Note: the PDK is modified. The flow below ran on ASAP7 with modified .lib files, in which the cells' delays, pin capacitances and power were randomly rescaled. The results are therefore not those of the original ASAP7. The other PDK files (.lef, .gds, wire RC) are unchanged.

**config.mk**
```make
export PLATFORM = asap7
export DESIGN_NAME = npc_unit
export DESIGN_NICKNAME = d
export VERILOG_FILES = /design/src/rtl/npc_pkg.sv /design/src/rtl/npc_target_calc.sv /design/src/rtl/npc_unit.sv
export SDC_FILE = /design/constraint.sdc
export NUM_CORES = 1
export LEC_CHECK = 0
export BUFFER_PORTS_ARGS = -buffer_cell BUFx4_ASAP7_75t_R
export CAP_MARGIN = 40
export CORE_MARGIN = 1.5
export CORE_UTILIZATION = 40
export CORNER = WC
export CTS_CLUSTER_DIAMETER = 8
export DETAILED_ROUTE_END_ITERATION = 10
export GPL_TIMING_DRIVEN = 0
export PLACE_DENSITY_LB_ADDON = 0.25
export SLEW_MARGIN = 20
export SYNTH_ARGS = -nofsm -noshare
export SYNTH_HDL_FRONTEND = slang
export SYNTH_HIERARCHICAL = 1
export SYNTH_MINIMUM_KEEP_SIZE = 0
export SYNTH_SLANG_ARGS = --single-unit
export WC_NLDM_LIB_FILES = /design/modified/asap7sc7p5t_AO_RVT_SS_nldm_211120.lib /design/modified/asap7sc7p5t_INVBUF_RVT_SS_nldm_220122.lib /design/modified/asap7sc7p5t_OA_RVT_SS_nldm_211120.lib /design/modified/asap7sc7p5t_SIMPLE_RVT_SS_nldm_211120.lib /design/modified/asap7sc7p5t_SEQ_RVT_SS_nldm_220123.lib
```
**constraint.sdc**
```tcl
# times in ps, capacitances in fF
create_clock -name clk -period 4150 [get_ports clk]
set_clock_uncertainty 10 [all_clocks]
set_input_delay 207.5 -clock clk [delete_from_list [all_inputs] [get_ports clk]]
set_output_delay 207.5 -clock clk [all_outputs]
set_load 2 [all_outputs]
```
**src/rtl/npc_pkg.sv**
```systemverilog
// Shared constants and redirect-select encodings for the next-PC unit.
package npc_pkg;
  localparam logic [31:0] RESET_PC_DEF = 32'h0000_3000;
  localparam int          IM_WORDS_DEF = 1024;
  localparam logic [31:0] WORD_BYTES   = 32'd4;

  typedef enum logic [2:0] {
    BR_SEQ  = 3'b000,
    BR_BEQ  = 3'b001,
    BR_BNE  = 3'b010,
    BR_BLT  = 3'b011,
    BR_BGT  = 3'b100,
    BR_J    = 3'b101,
    BR_JR   = 3'b110,
    BR_RSVD = 3'b111
  } br_op_e;
endpackage

```
**src/rtl/npc_target_calc.sv**
```systemverilog
// Combinational taken/target evaluation for the current instruction.
module npc_target_calc
  import npc_pkg::*;
(
  input  logic [31:0] pc,
  input  logic [2:0]  br_op,
  input  logic        zero,
  input  logic        smaller,
  input  logic        greater,
  input  logic [15:0] imm16,
  input  logic [25:0] imm26,
  input  logic [31:0] ra,
  output logic        taken,
  output logic [31:0] target,
  output logic [31:0] pc_plus4
);
  logic [31:0] br_tgt;

  assign pc_plus4 = pc + WORD_BYTES;
  assign br_tgt   = pc_plus4 + {{14{imm16[15]}}, imm16, 2'b00};

  always_comb begin
    taken  = 1'b0;
    target = pc_plus4;
    case (br_op_e'(br_op))
      BR_BEQ: begin taken = zero;    target = br_tgt; end
      BR_BNE: begin taken = !zero;   target = br_tgt; end
      BR_BLT: begin taken = smaller; target = br_tgt; end
      BR_BGT: begin taken = greater; target = br_tgt; end
      BR_J:   begin taken = 1'b1;    target = {pc_plus4[31:28], imm26, 2'b00}; end
      BR_JR:  begin taken = 1'b1;    target = ra; end
      default: ;
    endcase
  end
endmodule

```
**src/rtl/npc_unit.sv**
```systemverilog
// Next-PC register unit with window/alignment fault halt.
// Optional branch delay slot via macro NPC_DELAY_SLOT_EN.
module npc_unit
  import npc_pkg::*;
#(
  parameter logic [31:0] RESET_PC = RESET_PC_DEF,
  parameter int          IM_WORDS = IM_WORDS_DEF
) (
  input  logic        clk,
  input  logic        reset,
  input  logic        en,
  input  logic [2:0]  br_op,
  input  logic        zero,
  input  logic        smaller,
  input  logic        greater,
  input  logic [15:0] imm16,
  input  logic [25:0] imm26,
  input  logic [31:0] ra,
  output logic [31:0] pc,
  output logic [31:0] link,
  output logic        redirected,
  output logic        halt
);
  // 33-bit window bounds so a window ending at 2^32 still compares correctly
  localparam logic [32:0] WIN_LO = {1'b0, RESET_PC};
  localparam logic [32:0] WIN_HI = WIN_LO + 33'(IM_WORDS) * 33'(WORD_BYTES);

  logic        taken;
  logic [31:0] target, pc_plus4, nxt_pc;
  logic        nxt_redir, fault;

  npc_target_calc u_calc (
    .pc(pc), .br_op(br_op), .zero(zero), .smaller(smaller), .greater(greater),
    .imm16(imm16), .imm26(imm26), .ra(ra),
    .taken(taken), .target(target), .pc_plus4(pc_plus4)
  );

`ifdef NPC_DELAY_SLOT_EN
  logic        pend_vld;
  logic [31:0] pend_pc;

  // A pending target always wins over anything decoded in the delay slot
  always_comb begin
    nxt_pc    = pc_plus4;
    nxt_redir = 1'b0;
    if (pend_vld) begin
      nxt_pc    = pend_pc;
      nxt_redir = 1'b1;
    end
  end

  always_ff @(posedge clk) begin
    if (reset) begin
      pend_vld <= 1'b0;
      pend_pc  <= '0;
    end else if (en && !halt && !fault) begin
      pend_vld <= !pend_vld && taken;
      pend_pc  <= target;
    end
  end

  assign link = pc + 2 * WORD_BYTES;
`else
  always_comb begin
    nxt_pc    = taken ? target : pc_plus4;
    nxt_redir = taken;
  end

  assign link = pc + WORD_BYTES;
`endif

  assign fault = (nxt_pc[1:0] != 2'b00) || ({1'b0, nxt_pc} < WIN_LO) ||
                 ({1'b0, nxt_pc} >= WIN_HI);

  always_ff @(posedge clk) begin
    if (reset) begin
      pc         <= RESET_PC;
      redirected <= 1'b0;
      halt       <= 1'b0;
    end else if (en && !halt) begin
      if (fault) begin
        halt       <= 1'b1;
        redirected <= 1'b0;
      end else begin
        pc         <= nxt_pc;
        redirected <= nxt_redir;
      end
    end
  end
endmodule

```
**asap7_excerpts/config.mk**
```make
# From asap7/config.mk (excerpt)
# A value set with ?= is a default, which the design's own settings replace.
export DONT_USE_CELLS          = *x1p*_ASAP7* *xp*_ASAP7*
export DONT_USE_CELLS          += SDF* ICG*
export MIN_ROUTING_LAYER       ?= M2
export MIN_CLK_ROUTING_LAYER   ?= M4
export MAX_ROUTING_LAYER       ?= M7
```
**asap7_excerpts/tech.lef**
```lef
# From asap7/lef/asap7_tech_1x_201209.lef (excerpt)
LAYER M2
  TYPE ROUTING ;
  DIRECTION HORIZONTAL ;
  WIDTH 0.018 ;
  PITCH 0.045 0.036 ;
END M2
LAYER M3
  TYPE ROUTING ;
  DIRECTION VERTICAL ;
  PITCH 0.036 ;
  WIDTH 0.018 ;
END M3
LAYER M4
  TYPE ROUTING ;
  DIRECTION HORIZONTAL ;
  PITCH 0.048 ;
  WIDTH 0.024 ;
END M4
LAYER M5
  TYPE ROUTING ;
  DIRECTION VERTICAL ;
  PITCH 0.048 ;
  WIDTH 0.024 ;
END M5
LAYER M6
  TYPE ROUTING ;
  DIRECTION HORIZONTAL ;
  PITCH 0.064 ;
  WIDTH 0.032 ;
END M6
LAYER M7
  TYPE ROUTING ;
  DIRECTION VERTICAL ;
  PITCH 0.064 ;
  WIDTH 0.032 ;
  TYPE ROUTING ;
  DIRECTION VERTICAL ;
END M7
# From asap7/lef/asap7sc7p5t_28_R_1x_220121a.lef (excerpt)
SITE asap7sc7p5t
  CLASS CORE ;
  SIZE 0.054 BY 0.270 ;
END asap7sc7p5t
```
**asap7_excerpts/setRC.tcl**
```tcl
# From asap7/setRC.tcl (excerpt)
# Resistance in kohm and capacitance in fF, per um of wire. Final timing uses extracted values instead.
set_layer_rc -layer M2 -resistance 4.62311E-02 -capacitance 1.84542E-01
set_layer_rc -layer M3 -resistance 3.63251E-02 -capacitance 1.53955E-01
set_layer_rc -layer M4 -resistance 2.03083E-02 -capacitance 1.89434E-01
set_layer_rc -layer M5 -resistance 1.93005E-02 -capacitance 1.71593E-01
set_layer_rc -layer M6 -resistance 1.18619E-02 -capacitance 1.76146E-01
set_layer_rc -layer M7 -resistance 1.25311E-02 -capacitance 1.47030E-01
set_wire_rc -signal -resistance 3.23151E-02 -capacitance 1.73323E-01
set_wire_rc -clock -resistance 5.13971E-02 -capacitance 1.44549E-01
```
**asap7_excerpts/modified/cells.lib**
```liberty
/* modified .lib: these are not the original PDK's values */
/* An excerpt, not the whole library; the values are the modified ones that the flow read. It holds,
   for a selection of cell families, the type with the most total area after synthesis (run 1). It
   also covers part of the worst setup path after layout (run 1). Delay tables are given for some
   arcs of that path, cut to the rows and columns near its slews and loads. Of an arc's conditions,
   only those that set its delay on the path are kept. Further tables are examples, with their first
   few index points only. Units and nominal conditions, the same in each file, are given once. Other
   cells, attributes and tables are omitted. */
/* /design/modified/asap7sc7p5t_AO_RVT_SS_nldm_211120.lib (modified) */
library (asap7sc7p5t_AO_RVT_SS_nldm_211120) {
  delay_model : table_lookup;
  capacitive_load_unit (1,ff);
  leakage_power_unit : "1pW";
  time_unit : "1ps";
  voltage_unit : "1V";
  input_threshold_pct_fall : 50;
  input_threshold_pct_rise : 50;
  nom_voltage : 0.63;
  output_threshold_pct_fall : 50;
  output_threshold_pct_rise : 50;
  slew_lower_threshold_pct_fall : 10;
  slew_lower_threshold_pct_rise : 10;
  slew_upper_threshold_pct_fall : 90;
  slew_upper_threshold_pct_rise : 90;
  lu_table_template (delay_template_7x7_x1) {
    variable_1 : input_net_transition;
    variable_2 : total_output_net_capacitance;
  }
  power_lut_template (power_template_7x7_x1) {
    variable_1 : input_transition_time;
    variable_2 : total_output_net_capacitance;
  }
  cell (AO21x1_ASAP7_75t_R) {
    area : 0.08748;
    leakage_power () {
      value : 1308.37;
    }
    pin (Y) {
      direction : output;
      function : "(A1 * A2) + (B)";
      internal_power () {
        related_pin : "B";
        when : "(!A1 * !A2)";
        rise_power (power_template_7x7_x1) {
          index_1 ("5, 10, 20");
          index_2 ("0.72, 1.44, 2.88");
          values ( \
            "0.121374, 0.125356, 0.128399", \
            "0.117858, 0.121994, 0.125324", \
            "0.111394, 0.115053, 0.119197" \
          );
        }
      }
    }
    pin (A1) {
      direction : input;
      capacitance : 0.591682;
    }
    pin (A2) {
      direction : input;
      capacitance : 0.60749;
    }
    pin (B) {
      direction : input;
      capacitance : 0.608512;
    }
  }
  cell (AOI221x1_ASAP7_75t_R) {
    area : 0.20412;
    pin (Y) {
      direction : output;
      function : "(!A1 * !B1 * !C) + (!A1 * !B2 * !C) + (!A2 * !B1 * !C) + (!A2 * !B2 * !C)";
      timing () {
        related_pin : "B2";
        timing_sense : negative_unate;
        timing_type : combinational;
        when : "(A1 * !A2 * B1 * !C)";
        cell_rise (delay_template_7x7_x1) {
          index_1 ("40, 80, 160");
          index_2 ("1.44, 2.88, 5.76");
          values ( \
            "49.9123, 69.4614, 108.132", \
            "60.1063, 82.2196, 121.507", \
            "73.1898, 100.093, 146.693" \
          );
        }
      }
    }
    pin (A1) {
      direction : input;
      capacitance : 0.944015;
    }
    pin (A2) {
      direction : input;
      capacitance : 0.892087;
    }
    pin (B1) {
      direction : input;
      capacitance : 0.945454;
    }
    pin (B2) {
      direction : input;
      capacitance : 0.899568;
    }
    pin (C) {
      direction : input;
      capacitance : 0.939114;
    }
  }
}
/* /design/modified/asap7sc7p5t_INVBUF_RVT_SS_nldm_220122.lib (modified) */
library (asap7sc7p5t_INVBUF_RVT_SS_nldm_211120) {
  lu_table_template (delay_template_7x7_x1) {
    variable_1 : input_net_transition;
    variable_2 : total_output_net_capacitance;
  }
  cell (BUFx2_ASAP7_75t_R) {
    area : 0.0729;
    leakage_power () {
      value : 1810.46;
    }
    pin (Y) {
      direction : output;
      function : "A";
    }
    pin (A) {
      direction : input;
      capacitance : 0.562215;
    }
  }
  cell (BUFx6f_ASAP7_75t_R) {
    area : 0.1458;
    pin (Y) {
      direction : output;
      function : "A";
      timing () {
        related_pin : "A";
        timing_sense : positive_unate;
        timing_type : combinational;
        cell_rise (delay_template_7x7_x1) {
          index_1 ("40, 80, 160");
          index_2 ("11.52, 23.04");
          values ( \
            "36.6955, 47.4855", \
            "44.8338, 55.666", \
            "56.4075, 67.2741" \
          );
        }
      }
    }
    pin (A) {
      direction : input;
      capacitance : 1.24236;
    }
  }
  cell (INVx1_ASAP7_75t_R) {
    area : 0.04374;
    leakage_power () {
      value : 608.156;
    }
    pin (Y) {
      direction : output;
      function : "!A";
      timing () {
        related_pin : "A";
        timing_sense : negative_unate;
        timing_type : combinational;
        cell_rise (delay_template_7x7_x1) {
          index_1 ("20, 40, 80");
          index_2 ("0.72, 1.44, 2.88");
          values ( \
            "22.0545, 29.0418, 42.5076", \
            "29.2432, 38.898, 53.5134", \
            "38.7584, 52.2022, 72.3898" \
          );
        }
      }
    }
    pin (A) {
      direction : input;
      capacitance : 0.827635;
    }
  }
}
/* /design/modified/asap7sc7p5t_OA_RVT_SS_nldm_211120.lib (modified) */
library (asap7sc7p5t_OA_RVT_SS_nldm_211120) {
  lu_table_template (delay_template_7x7_x1) {
    variable_1 : input_net_transition;
    variable_2 : total_output_net_capacitance;
  }
  cell (OA211x2_ASAP7_75t_R) {
    area : 0.11664;
    pin (Y) {
      direction : output;
      function : "(A1 * B * C) + (A2 * B * C)";
      timing () {
        related_pin : "C";
        timing_sense : positive_unate;
        timing_type : combinational;
        when : "(A1 * A2 * B)";
        cell_fall (delay_template_7x7_x1) {
          index_1 ("20, 40");
          index_2 ("1.44, 2.88, 5.76");
          values ( \
            "77.1274, 85.1813, 97.7321", \
            "86.6286, 94.6373, 107.246" \
          );
        }
      }
    }
    pin (A1) {
      direction : input;
      capacitance : 0.502295;
    }
    pin (A2) {
      direction : input;
      capacitance : 0.534357;
    }
    pin (B) {
      direction : input;
      capacitance : 0.405086;
    }
    pin (C) {
      direction : input;
      capacitance : 0.416423;
    }
  }
  cell (OAI21x1_ASAP7_75t_R) {
    area : 0.11664;
    leakage_power () {
      value : 2195.59;
    }
    pin (Y) {
      direction : output;
      function : "(!A1 * !A2) + (!B)";
    }
    pin (A1) {
      direction : input;
      capacitance : 1.14135;
    }
    pin (A2) {
      direction : input;
      capacitance : 0.970547;
    }
    pin (B) {
      direction : input;
      capacitance : 1.29599;
    }
  }
}
/* /design/modified/asap7sc7p5t_SIMPLE_RVT_SS_nldm_211120.lib (modified) */
library (asap7sc7p5t_SIMPLE_RVT_SS_nldm_211120) {
  lu_table_template (delay_template_7x7_x1) {
    variable_1 : input_net_transition;
    variable_2 : total_output_net_capacitance;
  }
  power_lut_template (power_template_7x7_x1) {
    variable_1 : input_transition_time;
    variable_2 : total_output_net_capacitance;
  }
  cell (AND2x2_ASAP7_75t_R) {
    area : 0.08748;
    leakage_power () {
      value : 2145.54;
    }
    pin (Y) {
      direction : output;
      function : "(A * B)";
      timing () {
        related_pin : "A";
        timing_sense : positive_unate;
        timing_type : combinational;
        cell_fall (delay_template_7x7_x1) {
          index_1 ("20, 40, 80");
          index_2 ("1.44, 2.88, 5.76");
          values ( \
            "43.2803, 49.1723, 59.1159", \
            "52.4661, 58.336, 68.3187", \
            "67.5058, 73.6669, 83.86" \
          );
        }
      }
    }
    pin (A) {
      direction : input;
      capacitance : 0.474346;
    }
    pin (B) {
      direction : input;
      capacitance : 0.519811;
    }
  }
  cell (FAx1_ASAP7_75t_R) {
    area : 0.20412;
    pin (CON) {
      direction : output;
      function : "(!A * !B) + (!A * !CI) + (!B * !CI)";
      timing () {
        related_pin : "CI";
        timing_sense : negative_unate;
        timing_type : combinational;
        when : "(!A * B)";
        cell_rise (delay_template_7x7_x1) {
          index_1 ("10, 20, 40, 80");
          index_2 ("0.72, 1.44, 2.88");
          values ( \
            "32.5341, 43.0976, 63.7026", \
            "35.5343, 46.1056, 66.814", \
            "42.3565, 52.77, 73.6887", \
            "54.389, 66.758, 87.4537" \
          );
        }
      }
    }
    pin (SN) {
      direction : output;
      function : "(A * B * !CI) + (A * !B * CI) + (!A * B * CI) + (!A * !B * !CI)";
    }
    pin (A) {
      direction : input;
      capacitance : 1.81593;
    }
    pin (B) {
      direction : input;
      capacitance : 1.98695;
    }
    pin (CI) {
      direction : input;
      capacitance : 1.50779;
    }
  }
  cell (MAJx2_ASAP7_75t_R) {
    area : 0.13122;
    leakage_power () {
      value : 3255.69;
    }
    pin (Y) {
      direction : output;
      function : "(A * B) + (A * C) + (B * C)";
    }
    pin (A) {
      direction : input;
      capacitance : 0.60035;
    }
    pin (B) {
      direction : input;
      capacitance : 1.12993;
    }
    pin (C) {
      direction : input;
      capacitance : 0.953231;
    }
  }
  cell (NAND2x1_ASAP7_75t_R) {
    area : 0.08748;
    leakage_power () {
      value : 979.104;
    }
    pin (Y) {
      direction : output;
      function : "(!A) + (!B)";
    }
    pin (A) {
      direction : input;
      capacitance : 1.24861;
    }
    pin (B) {
      direction : input;
      capacitance : 1.248;
    }
  }
  cell (NAND3x1_ASAP7_75t_R) {
    area : 0.16038;
    pin (Y) {
      direction : output;
      function : "(!A) + (!B) + (!C)";
      timing () {
        related_pin : "C";
        timing_sense : negative_unate;
        timing_type : combinational;
        cell_rise (delay_template_7x7_x1) {
          index_1 ("80, 160");
          index_2 ("5.76, 11.52");
          values ( \
            "126.475, 184.214", \
            "171.187, 231.026" \
          );
        }
      }
    }
    pin (A) {
      direction : input;
      capacitance : 1.62716;
    }
    pin (B) {
      direction : input;
      capacitance : 1.581;
    }
    pin (C) {
      direction : input;
      capacitance : 1.51103;
    }
  }
  cell (NOR2x1_ASAP7_75t_R) {
    area : 0.08748;
    leakage_power () {
      value : 1690.66;
    }
    pin (Y) {
      direction : output;
      function : "(!A * !B)";
      timing () {
        related_pin : "A";
        timing_sense : negative_unate;
        timing_type : combinational;
        cell_rise (delay_template_7x7_x1) {
          index_1 ("5, 10, 20");
          index_2 ("0.72, 1.44");
          values ( \
            "19.662, 26.2187", \
            "21.9633, 28.5686", \
            "25.9471, 32.6017" \
          );
        }
      }
    }
    pin (A) {
      direction : input;
      capacitance : 1.13765;
    }
    pin (B) {
      direction : input;
      capacitance : 1.15634;
    }
  }
  cell (OR3x1_ASAP7_75t_R) {
    area : 0.08748;
    leakage_power () {
      value : 733.061;
    }
    pin (Y) {
      direction : output;
      function : "(A) + (B) + (C)";
    }
    pin (A) {
      direction : input;
      capacitance : 0.543687;
    }
    pin (B) {
      direction : input;
      capacitance : 0.505794;
    }
    pin (C) {
      direction : input;
      capacitance : 0.50631;
    }
  }
  cell (OR5x1_ASAP7_75t_R) {
    area : 0.11664;
    pin (Y) {
      direction : output;
      function : "(A) + (B) + (C) + (D) + (E)";
      timing () {
        related_pin : "E";
        timing_sense : positive_unate;
        timing_type : combinational;
        cell_fall (delay_template_7x7_x1) {
          index_1 ("20, 40");
          index_2 ("0.72, 1.44");
          values ( \
            "84.0333, 92.106", \
            "87.5482, 95.6167" \
          );
        }
      }
    }
    pin (A) {
      direction : input;
      capacitance : 0.478227;
    }
    pin (B) {
      direction : input;
      capacitance : 0.430392;
    }
    pin (C) {
      direction : input;
      capacitance : 0.428862;
    }
    pin (D) {
      direction : input;
      capacitance : 0.430129;
    }
    pin (E) {
      direction : input;
      capacitance : 0.466953;
    }
  }
  cell (XNOR2x1_ASAP7_75t_R) {
    area : 0.17496;
    pin (Y) {
      direction : output;
      function : "(A * B) + (!A * !B)";
      timing () {
        related_pin : "B";
        timing_sense : positive_unate;
        timing_type : combinational;
        when : "A";
        cell_rise (delay_template_7x7_x1) {
          index_1 ("20, 40");
          index_2 ("0.72, 1.44, 2.88");
          values ( \
            "38.0417, 41.9347, 48.6403", \
            "43.8193, 47.67, 54.41" \
          );
        }
      }
    }
    pin (A) {
      direction : input;
      capacitance : 1.93641;
    }
    pin (B) {
      direction : input;
      capacitance : 1.94867;
    }
  }
  cell (XNOR2x2_ASAP7_75t_R) {
    area : 0.16038;
    leakage_power () {
      value : 2853.57;
    }
    pin (Y) {
      direction : output;
      function : "(A * B) + (!A * !B)";
      internal_power () {
        related_pin : "B";
        when : "!A";
        rise_power (power_template_7x7_x1) {
          index_1 ("5, 10, 20");
          index_2 ("1.44, 2.88");
          values ( \
            "0.580699, 0.588984", \
            "0.575386, 0.583496", \
            "0.570144, 0.578302" \
          );
        }
      }
    }
    pin (A) {
      direction : input;
      capacitance : 1.25405;
    }
    pin (B) {
      direction : input;
      capacitance : 1.19372;
    }
  }
}
/* /design/modified/asap7sc7p5t_SEQ_RVT_SS_nldm_220123.lib (modified) */
library (asap7sc7p5t_SEQ_RVT_SS_nldm_220123) {
  lu_table_template (delay_template_7x7) {
    variable_1 : input_net_transition;
    variable_2 : total_output_net_capacitance;
  }
  power_lut_template (passive_power_template_7x1) {
    variable_1 : input_transition_time;
  }
  cell (DFFHQNx1_ASAP7_75t_R) {
    area : 0.2916;
    leakage_power () {
      value : 2266.73;
    }
    pin (QN) {
      direction : output;
      function : "IQN";
      timing () {
        related_pin : "CLK";
        timing_sense : non_unate;
        timing_type : rising_edge;
        cell_fall (delay_template_7x7) {
          index_1 ("20, 40, 80");
          index_2 ("1.44, 2.88, 5.76");
          values ( \
            "79.3717, 91.93, 110.22", \
            "85.9262, 98.4874, 116.781", \
            "96.1315, 108.687, 126.979" \
          );
        }
      }
    }
    pin (CLK) {
      direction : input;
      capacitance : 0.500235;
      internal_power () {
        when : "(!D * !QN)";
        fall_power (passive_power_template_7x1) {
          index_1 ("5, 10, 20");
          values ( \
            "0.744648, 0.741178, 0.734418" \
          );
        }
      }
    }
    pin (D) {
      direction : input;
      capacitance : 0.587693;
    }
    ff (IQN,IQNN) {
      clocked_on : "CLK";
      next_state : "!D";
    }
  }
}
```
(results with the modified .lib)
[Cells and area after synthesis (run 1), for the excerpt's cell types]
Cells by type
  XNOR2x2: count 72, total area 11.547 um^2
  DFFHQNx1: count 34, total area 9.914 um^2
  AO21x1: count 76, total area 6.648 um^2
  AND2x2: count 55, total area 4.811 um^2
  NOR2x1: count 48, total area 4.199 um^2
  INVx1: count 70, total area 3.062 um^2
  BUFx2: count 39, total area 2.843 um^2
  OR3x1: count 28, total area 2.449 um^2
  OR5x1: count 18, total area 2.100 um^2
  NAND2x1: count 22, total area 1.925 um^2
  OAI21x1: count 13, total area 1.516 um^2
  MAJx2: count 9, total area 1.181 um^2
  OA211x2: count 9, total area 1.050 um^2
  BUFx6f: count 5, total area 0.729 um^2
  XNOR2x1: count 4, total area 0.700 um^2
  NAND3x1: count 4, total area 0.642 um^2
  AOI221x1: count 2, total area 0.408 um^2
  FAx1: count 2, total area 0.408 um^2
  types not in the excerpt (34): count 264, total area 32.484 um^2
  all cells: count 774, total area 88.617 um^2

[Worst setup path after layout (run 1), arc by arc]
Extracted parasitics: loads include the wires, and delays are computed at the effective capacitance, not at the whole load.
Start of the path
  path kind: flip-flop to flip-flop
  launch clock arrival: 68.4 ps
Arcs
  DFFHQNx1: arc CLK -> QN, edges rise -> fall, wire delay to the input 0.0 ps, slew at the input 30.5 ps, fanout 6, load 5.19 fF, cell delay 109.9 ps, arrival at the output 178.3 ps
  INVx1: arc A -> Y, edges fall -> rise, wire delay to the input 0.4 ps, slew at the input 76.1 ps, fanout 3, load 2.82 fF, cell delay 69.6 ps, arrival at the output 248.2 ps
  BUFx6f: arc A -> Y, edges rise -> rise, wire delay to the input 0.3 ps, slew at the input 84.8 ps, fanout 9, load 11.64 fF, cell delay 44.9 ps, arrival at the output 293.5 ps
  INVx1: arc A -> Y, edges rise -> fall, wire delay to the input 2.7 ps, slew at the input 32.0 ps, fanout 3, load 1.91 fF, cell delay 34.1 ps, arrival at the output 330.3 ps
  AND2x2: arc A -> Y, edges fall -> fall, wire delay to the input 0.1 ps, slew at the input 39.0 ps, fanout 1, load 1.53 fF, cell delay 52.4 ps, arrival at the output 382.8 ps
  FAx1: arc CI -> CON, edges fall -> rise, wire delay to the input 0.1 ps, slew at the input 20.0 ps, fanout 1, load 0.93 fF, cell delay 38.5 ps, arrival at the output 421.4 ps
  INVx1: arc A -> Y, edges rise -> fall, wire delay to the input 0.1 ps, slew at the input 67.3 ps, fanout 2, load 2.27 fF, cell delay 51.6 ps, arrival at the output 473.1 ps
  FAx1: arc CI -> CON, edges fall -> rise, wire delay to the input 0.1 ps, slew at the input 57.0 ps, fanout 2, load 2.72 fF, cell delay 77.1 ps, arrival at the output 550.4 ps
  INVx1: arc A -> Y, edges rise -> fall, wire delay to the input 0.4 ps, slew at the input 121.9 ps, fanout 3, load 1.91 fF, cell delay 62.2 ps, arrival at the output 613.0 ps
  AO32x1: arc B1 -> Y, edges fall -> fall, wire delay to the input 0.2 ps, slew at the input 69.8 ps, fanout 1, load 0.58 fF, cell delay 84.8 ps, arrival at the output 697.9 ps
  OR5x1: arc E -> Y, edges fall -> fall, wire delay to the input 0.1 ps, slew at the input 27.0 ps, fanout 2, load 1.08 fF, cell delay 89.3 ps, arrival at the output 787.3 ps
  OA211x2: arc C -> Y, edges fall -> fall, wire delay to the input 0.1 ps, slew at the input 34.0 ps, fanout 1, load 0.58 fF, cell delay 79.0 ps, arrival at the output 866.4 ps
  AO221x1: arc C -> Y, edges fall -> fall, wire delay to the input 0.0 ps, slew at the input 25.5 ps, fanout 4, load 3.51 fF, cell delay 95.2 ps, arrival at the output 961.6 ps
  AO21x2: arc A1 -> Y, edges fall -> fall, wire delay to the input 0.5 ps, slew at the input 68.0 ps, fanout 2, load 2.23 fF, cell delay 82.1 ps, arrival at the output 1044.3 ps
  AO21x2: arc A1 -> Y, edges fall -> fall, wire delay to the input 0.3 ps, slew at the input 33.1 ps, fanout 3, load 3.46 fF, cell delay 74.1 ps, arrival at the output 1118.6 ps
  AOI221x1: arc B2 -> Y, edges fall -> rise, wire delay to the input 0.6 ps, slew at the input 40.4 ps, fanout 3, load 3.15 fF, cell delay 73.0 ps, arrival at the output 1192.2 ps
  OA21x2: arc A1 -> Y, edges rise -> rise, wire delay to the input 0.5 ps, slew at the input 117.8 ps, fanout 1, load 1.99 fF, cell delay 78.4 ps, arrival at the output 1271.0 ps
  XNOR2x1: arc B -> Y, edges rise -> rise, wire delay to the input 0.1 ps, slew at the input 33.1 ps, fanout 1, load 1.58 fF, cell delay 46.3 ps, arrival at the output 1317.4 ps
  AO222x2: arc C1 -> Y, edges rise -> rise, wire delay to the input 0.4 ps, slew at the input 43.4 ps, fanout 1, load 0.57 fF, cell delay 62.1 ps, arrival at the output 1380.0 ps
  OR5x1: arc C -> Y, edges rise -> rise, wire delay to the input 0.0 ps, slew at the input 24.6 ps, fanout 2, load 3.20 fF, cell delay 56.9 ps, arrival at the output 1436.9 ps
  AOI211x1: arc A1 -> Y, edges rise -> fall, wire delay to the input 0.6 ps, slew at the input 61.5 ps, fanout 4, load 4.18 fF, cell delay 93.0 ps, arrival at the output 1530.6 ps
  NAND3x1: arc C -> Y, edges fall -> rise, wire delay to the input 0.5 ps, slew at the input 141.1 ps, fanout 10, load 7.62 fF, cell delay 179.0 ps, arrival at the output 1710.1 ps
  AO21x1: arc A2 -> Y, edges rise -> rise, wire delay to the input 1.1 ps, slew at the input 230.2 ps, fanout 1, load 0.71 fF, cell delay 84.4 ps, arrival at the output 1795.5 ps
At the end point
  data arrival time: 1795.5 ps
  data required time: 4186.8 ps
  setup slack: 2391.3 ps

(results with the modified .lib)
==> impl_metrics.json, run 1 <==
{
  "slew_viol_final": 0,
  "ant_nets": 0,
  "dieArea_um2": 319.8,
  "die_x_um": 17.88,
  "first_pass_iters": 4,
  "rsz0062_at_grt": "no",
  "vias": 8306,
  "synth_cell_types": 52,
  "path_buf_inv": 5,
  "grt_usage_pct": 9.443,
  "crit_chain": "INVx1 -> BUFx6f -> INVx1 -> AND2x2 -> FAx1 -> INVx1 -> FAx1 -> INVx1 -> AO32x1 -> OR5x1 -> OA211x2 -> AO221x1 -> AO21x2 -> AO21x2 -> AOI221x1 -> OA21x2 -> XNOR2x1 -> AO222x2 -> OR5x1 -> AOI211x1 -> NAND3x1 -> AO21x1",
  "synth-seq-area-share_pct": 11.19,
  "nNetsFinal": 1011,
  "timing.final.crit_share_pct": 42.38,
  "maxCapViolCount": 0,
  "finalSetupTns_ps": 0,
  "async_flop_share_pct": 0,
  "vdd_ir_drop_max_mv": 0.1364,
  "synth_area_leader_cell": "XNOR2x2",
  "synthAdderAreaFrac_pct": 1.793,
  "setup-violations-final": 0,
  "synth-seq-cells": 34,
  "regArea_um2": 9.914,
  "cts.sinks": 34,
  "grt_pass1_wl_um": 3952,
  "ys_top_cells_by_area": "XNOR2x2, DFFHQNx1, AO21x1",
  "root_buffer": "BUFx4",
  "synth_cells": 774,
  "drive_gt1_share_pct": 50.27,
  "postCtsSetupRepairBufs": 0,
  "start_kind": "flop",
  "h-tree-depth": 2,
  "cts_tree": "done",
  "maxSlewHeadroom_pct": 28.05,
  "yosysMostFrequentCell": "AO21x1",
  "via_per_inst": 8.025,
  "start_util_pct": 40.93,
  "leakagePower_nw": 1462,
  "syn_avg_cell_area_um2": 0.1145,
  "cp.arrival_ps": 1796,
  "yosysWarningCount": 33,
  "synth_compound_area_share_pct": 27.66,
  "required_ps": 4187,
  "cts_buffers": 5,
  "grt_pass1_vias": 7198,
  "hold_class": "flop to flop",
  "synth_comb_area_leader": "simple AND/OR/NAND/NOR gates",
  "status": "completed",
  "syn-num-nets": 859,
  "drtIter0Drc": 234,
  "die_h_um": 17.88,
  "portBuffers": 145,
  "tightest_slew_ps": 230.2,
  "fillCellCount": 1244,
  "place_hpwl_um": 2162,
  "synth_common_cells": "AO21x1, XNOR2x2, INVx1",
  "total_power_uw": 34.09,
  "grt_start_max_net_pins": 12,
  "wl_um": 2609,
  "core_area_um2": 216.5,
  "cp_common_cell": "INVx1",
  "multi_input_area_um2": 71.17,
  "power.density_nw_per_um2": 317.8,
  "clkTransAtPathRegs_ps": 30,
  "cts_buffer_depth": 2,
  "crit_family": "compound AO/OA/AOI/OAI gates",
  "critPathMaxStageDelay_ps": 179,
  "gr-total-overflow": 0,
  "place_congestion": 0.6262,
  "postCtsHoldBufs": 0,
  "yosys.area.top_type_share_pct": 13.03,
  "critPathCaptureType": "flop",
  "ctsResizeCount": 0,
  "synth.cell_area_um2": 88.62,
  "worstPathMaxFanout": 10,
  "wl_per_cell_um": 2.521,
  "slowest_stage": "NAND3x1",
  "diodes": 0,
  "finalHoldViolations": 0,
  "synth_xor_area_share_pct": 17.08,
  "fmax_mhz": 568.6,
  "period_needed_ps": 1759,
  "io_pins": 149,
  "area_growth_pct": 21.04,
  "drc": 0,
  "clkLatencyLatePin_ps": 69,
  "synth-simple-area-share_pct": 33.78,
  "critPathKind": "flop to flop",
  "ys.flop_type": "DFFHQNx1",
  "std_cell_rows": 54
}
## area by class of cell
| type | instances | share of cell area, % |
|---|---|---|
| inverter | 79 | 3.371 |
| timing repair buffer | 145 | 13.80 |
| clock inverter | 3 | 0.1767 |
| clock buffer | 5 | 0.4757 |
| buffer | 48 | 3.656 |
| multi-input combinational | 613 | 66.35 |
| sequential | 34 | 9.243 |
| tap | 108 | 2.936 |
## metal layers
| layer | wire length [um] | share of wire, % | global-route usage [%] |
|---|---|---|---|
| M7 | 0 | 0 | 0 |
| M6 | 0 | 0 | 0 |
| M5 | 104 | 4.0 | 2.613 |
| M4 | 290 | 11 | 2.657 |
| M3 | 1078 | 41 | 16.05 |
| M2 | 1135 | 44 | 24.98 |
## where the power goes
group / switching, mW / internal (mW)
Sequential: 0.0000458 / 0.0126
Combinational: 0.00543 / 0.00875
Clock: 0.00300 / 0.00277
## placed cells by master, fill, tap and decap left out, types with 18 or more instances in the layout
cell and n:
BUFx4 150, AO222x2 21, BUFx2 39, XOR2x2 18, NOR2x1 48, OR3x1 28
AND4x1 23, DFFHQNx1 34, NAND2x1 22, AND2x2 55, OR5x1 18, INVx1 70
XNOR2x2 72, OR2x2 18, AO21x1 76, AND3x1 33
## state kept, by name, summed over array words and instances, names as in the netlist
register,cells
pc,32
redirected,1
halt,1
## path summary, 6_finish.rpt
check / slack (ps) / end / from / depth (start not counted)
max: 2391 / pc[11] / pc[2] / 22
min reg2reg: 84 / pc[0] / pc[0] / 1
min: 84 / pc[0] / pc[0] / 1
max reg2reg: 2391 / pc[11] / pc[2] / 22
## logic make-up (layout without fill, tap and decap cells)
logic type / after synthesis / after routing
adder cells (fa/ha/maj): 11 / 11
buffers and inverters: 127 / 280
flip-flops: 34 / 34
AO/OA/AOI/OAI: 202 / 202
AND/OR/NAND/NOR: 306 / 306
XOR/XNOR: 94 / 94
## stage by stage
step	instances	hold WS, ps	cell area, um^2	setup slack, ps	util [%]
after floorplan	774	79.83	88.62	2507	-
after global placement	1027	82.01	106.6	2396	49.22
after detailed placement	1027	83.58	106.6	2393	49.22
after CTS	1035	85.01	107.3	2383	49.54
after global routing	1035	89.66	107.3	2307	49.54
final	1035	84.33	107.3	2391	49.54
Note: power is estimated with default switching activity, not from simulation.
==> run 2: changes to the inputs <==
==> constraint.sdc (replaced) <==
# times in ps, capacitances in fF
create_clock -name clk -period 1770 [get_ports clk]
set_clock_uncertainty 10 [all_clocks]
set_input_delay 88.5 -clock clk [delete_from_list [all_inputs] [get_ports clk]]
set_output_delay 88.5 -clock clk [all_outputs]
set_load 2 [all_outputs]
(results with the modified .lib)
==> run 2 against run 1 <==
Net effect:
- sequential share of layout area is essentially flat
- largest power group unchanged
- combinational power grew 120%
- first-iteration DRC count grew 3.0%
- register-to-register slack lost 2300 ps
- non-clock buffer count grew 3
- sequential power grew 130%
- power grew 130%
- count of clock-buffer cells in the layout is the same
- critical path depth grew 2
- utilization grew 0.11 points
- via count is essentially flat
==> impl_metrics.json, run 2 (same netlist as run 1, synthesis figures left out) <==
{
  "ant_nets": 0,
  "worstPathMaxFanout": 10,
  "power.density_nw_per_um2": 726.4,
  "finalHoldViolations": 0,
  "wl_per_cell_um": 2.519,
  "grt_start_max_net_pins": 12,
  "grt_usage_pct": 9.443,
  "place_congestion": 0.6262,
  "clkTransAtPathRegs_ps": 30,
  "timing.final.crit_share_pct": 96.56,
  "clkLatencyLatePin_ps": 69,
  "leakagePower_nw": 1468,
  "start_kind": "flop",
  "core_area_um2": 216.5,
  "wl_m3_um": 1074,
  "fillCellCount": 1245,
  "postCtsSetupRepairBufs": 0,
  "m2_length_um": 1149,
  "largestRegisters": "pc (32), halt (1), redirected (1)",
  "gr-total-overflow": 0,
  "worst-r2r-setup-slack_ps": 61,
  "regToRegEndpoint": "pc[10]",
  "vdd_ir_drop_max_mv": 0.3183,
  "std_cell_rows": 54,
  "nNetsFinal": 1014,
  "post-route-util_pct": 49.66,
  "slew_viol_final": 0,
  "hold_class": "primary input to flop",
  "layout_commonest_cell": "BUFx4",
  "final_cell_mix": "BUFx4, AO21x1, XNOR2x2",
  "ctsResizeCount": 0,
  "period_needed_ps": 1709,
  "via_per_inst": 7.995,
  "rsz0062_at_grt": "no",
  "drtIter0Drc": 241,
  "dieArea_um2": 319.8,
  "critPathLaunch": "pc[2]",
  "cp.arrival_ps": 1747,
  "area_growth_pct": 21.32,
  "cts.sinks": 34,
  "total_power_uw": 78.10,
  "grt_pass1_wl_um": 3952,
  "drive_gt1_share_pct": 50.43,
  "diodes": 0,
  "cts_buffer_depth": 2,
  "setup-violations-final": 0,
  "die_x_um": 17.88,
  "first_pass_iters": 4,
  "h-tree-depth": 2,
  "place_hpwl_um": 2162,
  "maxSlewHeadroom_pct": 34.05,
  "drc": 0,
  "critPathKind": "flop to flop",
  "vias": 8299,
  "maxCapViolCount": 0,
  "largest_reg_flops": 32,
  "die_h_um": 17.88,
  "status": "completed",
  "required_ps": 1808,
  "worstRegToRegCells": 24,
  "postCtsHoldBufs": 0,
  "r2r_start": "pc[2]",
  "grt_pass1_vias": 7198,
  "fmax_mhz": 585.1,
  "largest-register": "pc",
  "finalSetupTns_ps": 0,
  "tightest_slew_ps": 211.0,
  "portBuffers": 145,
  "root_buffer": "BUFx4",
  "wl_um": 2615,
  "crit_path_end": "pc[10]",
  "cts_tree": "done",
  "io_pins": 149,
  "critPathCaptureType": "flop",
  "m4_length_um": 286,
  "start_util_pct": 40.93,
  "cts_buffers": 5
}
run 2: cell types whose count changed in the layout (fill, tap and decap cells not counted):
cell	before	now
BUFx2	39	40
BUFx3	4	6
run 2: how the worst min path moves through the flow:
stage	from	to	slack [ps]	cells past startpoint
2_1_floorplan	pc[0]	pc[0]	80	1
5_1_grt	en	halt	79	3
6_report	en	halt	77	3
4_1_cts	en	halt	76	3
3_3_place_gp	pc[0]	pc[0]	82	1
3_5_place_dp	pc[1]	pc[1]	84	1
run 2: power by group:
| part | total, mW | switching, mW | internal, mW |
|---|---|---|---|
| clock | 0.0135 | 0.00698 | 0.00650 |
| combinational | 0.0348 | 0.0128 | 0.0206 |
| sequential | 0.0298 | 0.000107 | 0.0296 |
run 2: metal layers:
layer / vias up / track usage (%)
M1: 3123 / -
M2: 4544 / 24.98
M3: 557 / 16.05
M4: 73 / 2.657
M5: 2 / 2.613
M6: 0 / 0
M7: - / 0
run 2: per-stage QoR:
step | setup WS [ps] | cells | area, um^2 | hold slack (ps)
global route | 0.5855 | 1038 | 107.5 | 78.75
floorplan | 126.9 | 774 | 88.62 | 79.83
finish | 60.81 | 1038 | 107.5 | 77.06
global placement | 16.27 | 1027 | 106.6 | 82.01
CTS | 2.847 | 1035 | 107.3 | 75.60
detailed placement | 13.07 | 1027 | 106.6 | 83.58
run 2: critical path, cell delays in order, from the launching register on:
cell and delay [ps]:
DFFHQNx1 110, INVx1 69, BUFx6f 45, INVx1 34
AND2x2 53, FAx1 39, INVx1 52, FAx1 78
INVx1 63, AO32x1 85, OR5x1 89, OA211x2 79
AO221x1 95, AO21x2 82, AO21x2 74, AOI221x1 73
XNOR2x2 89, AO222x2 95, OR4x1 70, OA21x2 62
AOI211x1 37, BUFx3 35, BUFx2 37, AND5x1 81
AO21x1 42
run 2: final cells by class:
class | count | area [um^2] | share of cell area [%]
repair buffers | 148 | 15.05 | 14.00
clock inverters | 3 | 0.1895 | 0.1763
multi-input cells | 613 | 71.17 | 66.19
plain buffers | 48 | 3.922 | 3.648
flip-flops and latches | 34 | 9.914 | 9.222
clock buffers | 5 | 0.5103 | 0.4746
inverters | 79 | 3.616 | 3.363
well taps | 108 | 3.149 | 2.929
==> run 3: changes to the inputs <==
--- a/config.mk
+++ b/config.mk
@@ -14,6 +14,7 @@
 export DETAILED_ROUTE_END_ITERATION = 10
 export GPL_TIMING_DRIVEN = 0
 export PLACE_DENSITY_LB_ADDON = 0.25
+export REMOVE_ABC_BUFFERS = 1
 export SLEW_MARGIN = 20
 export SYNTH_ARGS = -nofsm -noshare
 export SYNTH_HDL_FRONTEND = slang
(results with the modified .lib)
==> run 3 against run 2 <==
Net effect:
- combinational power barely moved
- via count fell by 3.7%
- clock power fell by 3%
- die area did not move
- count of clock-buffer cells in the layout did not move
- critical path depth rose by 1
==> impl_metrics.json, run 3 (same netlist as run 1, synthesis figures left out) <==
{
  "status": "completed",
  "first_pass_iters": 4,
  "drc": 0,
  "tightest_slew_ps": 232.6,
  "cts_buffers": 5,
  "finalSetupTns_ps": 0,
  "start_util_pct": 40.93,
  "dp.cells": 999,
  "wl_m3_um": 1114,
  "via_per_inst": 7.855,
  "largestRegisters": "pc (32), halt (1), redirected (1)",
  "r2r_start": "pc[2]",
  "critPathCaptureType": "flop",
  "finalHoldViolations": 0,
  "critPathLaunch": "pc[2]",
  "critPathKind": "flop to flop",
  "die_x_um": 17.88,
  "core_area_um2": 216.5,
  "maxCapViolCount": 0,
  "crit_path_end": "pc[10]",
  "ant_nets": 0,
  "wl_um": 2505,
  "required_ps": 1809,
  "crit_family": "compound AO/OA/AOI/OAI gates",
  "area_growth_pct": 20.17,
  "place_congestion": 0.5793,
  "instances_no_fill": 1018,
  "h-tree-depth": 2,
  "std_cell_rows": 54,
  "postCtsHoldBufs": 0,
  "m2_length_um": 1038,
  "place_hpwl_um": 2032,
  "m4_length_um": 267,
  "total_power_uw": 77.90,
  "grt_usage_pct": 9.079,
  "final_cell_mix": "BUFx4, AO21x1, XNOR2x2",
  "nNetsFinal": 995,
  "root_buffer": "BUFx4",
  "power.density_nw_per_um2": 731.5,
  "worstRegToRegCells": 25,
  "clkTransAtPathRegs_ps": 29,
  "cts.sinks": 34,
  "drtIter0Drc": 189,
  "holdWs_ps": 62.61,
  "path_buf_inv": 8,
  "vias": 7996,
  "setup-violations-final": 0,
  "drive_gt1_share_pct": 49.78,
  "grt_start_max_net_pins": 34,
  "worst-r2r-setup-slack_ps": 49,
  "critPathMaxStageDelay_ps": 120,
  "fmax_mhz": 581.0,
  "cts_buffer_depth": 2,
  "largest_reg_flops": 32,
  "clkLatencyLatePin_ps": 69,
  "regToRegEndpoint": "pc[10]",
  "diodes": 0,
  "start_kind": "flop",
  "hold_class": "primary input to flop",
  "rsz0062_at_grt": "no",
  "cp.arrival_ps": 1760,
  "timing.final.crit_share_pct": 97.24,
  "vdd_ir_drop_max_mv": 0.3050,
  "cp_num_cells": 25,
  "grt_pass1_vias": 7157,
  "gr-total-overflow": 0,
  "die_h_um": 17.88,
  "slowest_stage": "DFFHQNx2",
  "io_pins": 149,
  "cp_common_cell": "BUFx3",
  "dieArea_um2": 319.8,
  "portBuffers": 148,
  "cts_tree": "done",
  "grt_pass1_wl_um": 3818,
  "leakagePower_nw": 1444,
  "worstPathMaxFanout": 6,
  "wl_per_cell_um": 2.461,
  "period_needed_ps": 1721,
  "slew_viol_final": 0,
  "maxSlewHeadroom_pct": 27.33,
  "largest-register": "pc",
  "post-route-util_pct": 49.19,
  "layout_commonest_cell": "BUFx4"
}
[run 3: changes by cell type in the layout (fill, tap and decap cells not counted)]
cell	delta
BUFx6f	-1
BUFx3	+13
BUFx2	-35
INVx1	-3
BUFx4	+3
DFFHQNx2	+1
DFFHQNx1	-1
INVx3	+2
BUFx10	+1
[run 3: what timing repair did]
action,CTS,global route
resized for setup,3,1
pin swaps,0,1
setup endpoints to repair,30,19
setup buffers,3,3
[run 3: worst register-to-register path, stage by stage, from the launching register on]
cell and delay, ps:
DFFHQNx2 120, INVx3 41, BUFx3 33, XOR2x2 58
FAx1 49, INVx1 53, FAx1 72, INVx1 62
AO32x1 84, OR5x1 92, OA211x2 82, AO221x1 101
AO21x2 87, AO21x2 73, AOI221x1 41, BUFx3 36
XNOR2x2 66, AO222x2 91, OR4x1 71, OA21x2 59
AOI211x1 78, BUFx3 50, BUFx2 30, BUFx2 29
AND5x1 84, AO21x1 49
[run 3: how the worst min path moves through the flow]
stage | end | start | slack (ps) | cells after the start
final | halt | reset | 63 | 2
after global routing | halt | reset | 63 | 2
after CTS | halt | reset | 62 | 2
after detailed placement | pc[1] | pc[1] | 82 | 1
after global placement | pc[1] | pc[1] | 82 | 1
after floorplan | halt | reset | 77 | 1
[run 3: layout make-up]
class | instances | area, um^2
Clock inverter | 2 | 0.1166
Inverter | 79 | 3.703
Fill cell | 1256 | 110.0
Multi-Input combinational cell | 613 | 71.17
Clock buffer | 5 | 0.5103
Timing Repair Buffer | 177 | 17.92
Sequential cell | 34 | 9.929
Tap cell | 108 | 3.149
[run 3: metal layers]
layer  track usage [%]  share of wire (%)
M4               2.730                 11
M3               16.76                 44
M2               22.63                 41
M6                   0                  0
M5               2.138                3.4
M7                   0                  0
[run 3: where the power goes]
part           switching [mW]  internal (mW)
registers            0.000110         0.0296
clock network         0.00681        0.00626
logic                  0.0124         0.0213
[run 3: per-stage QoR]
stage               area (um^2)  worst slack [ps]
finish                    106.5             48.86
global route              106.5             11.10
CTS                       105.7             9.704
detailed placement        104.8            -54.33
global placement          102.9            -318.8
floorplan                 84.70            -146.2
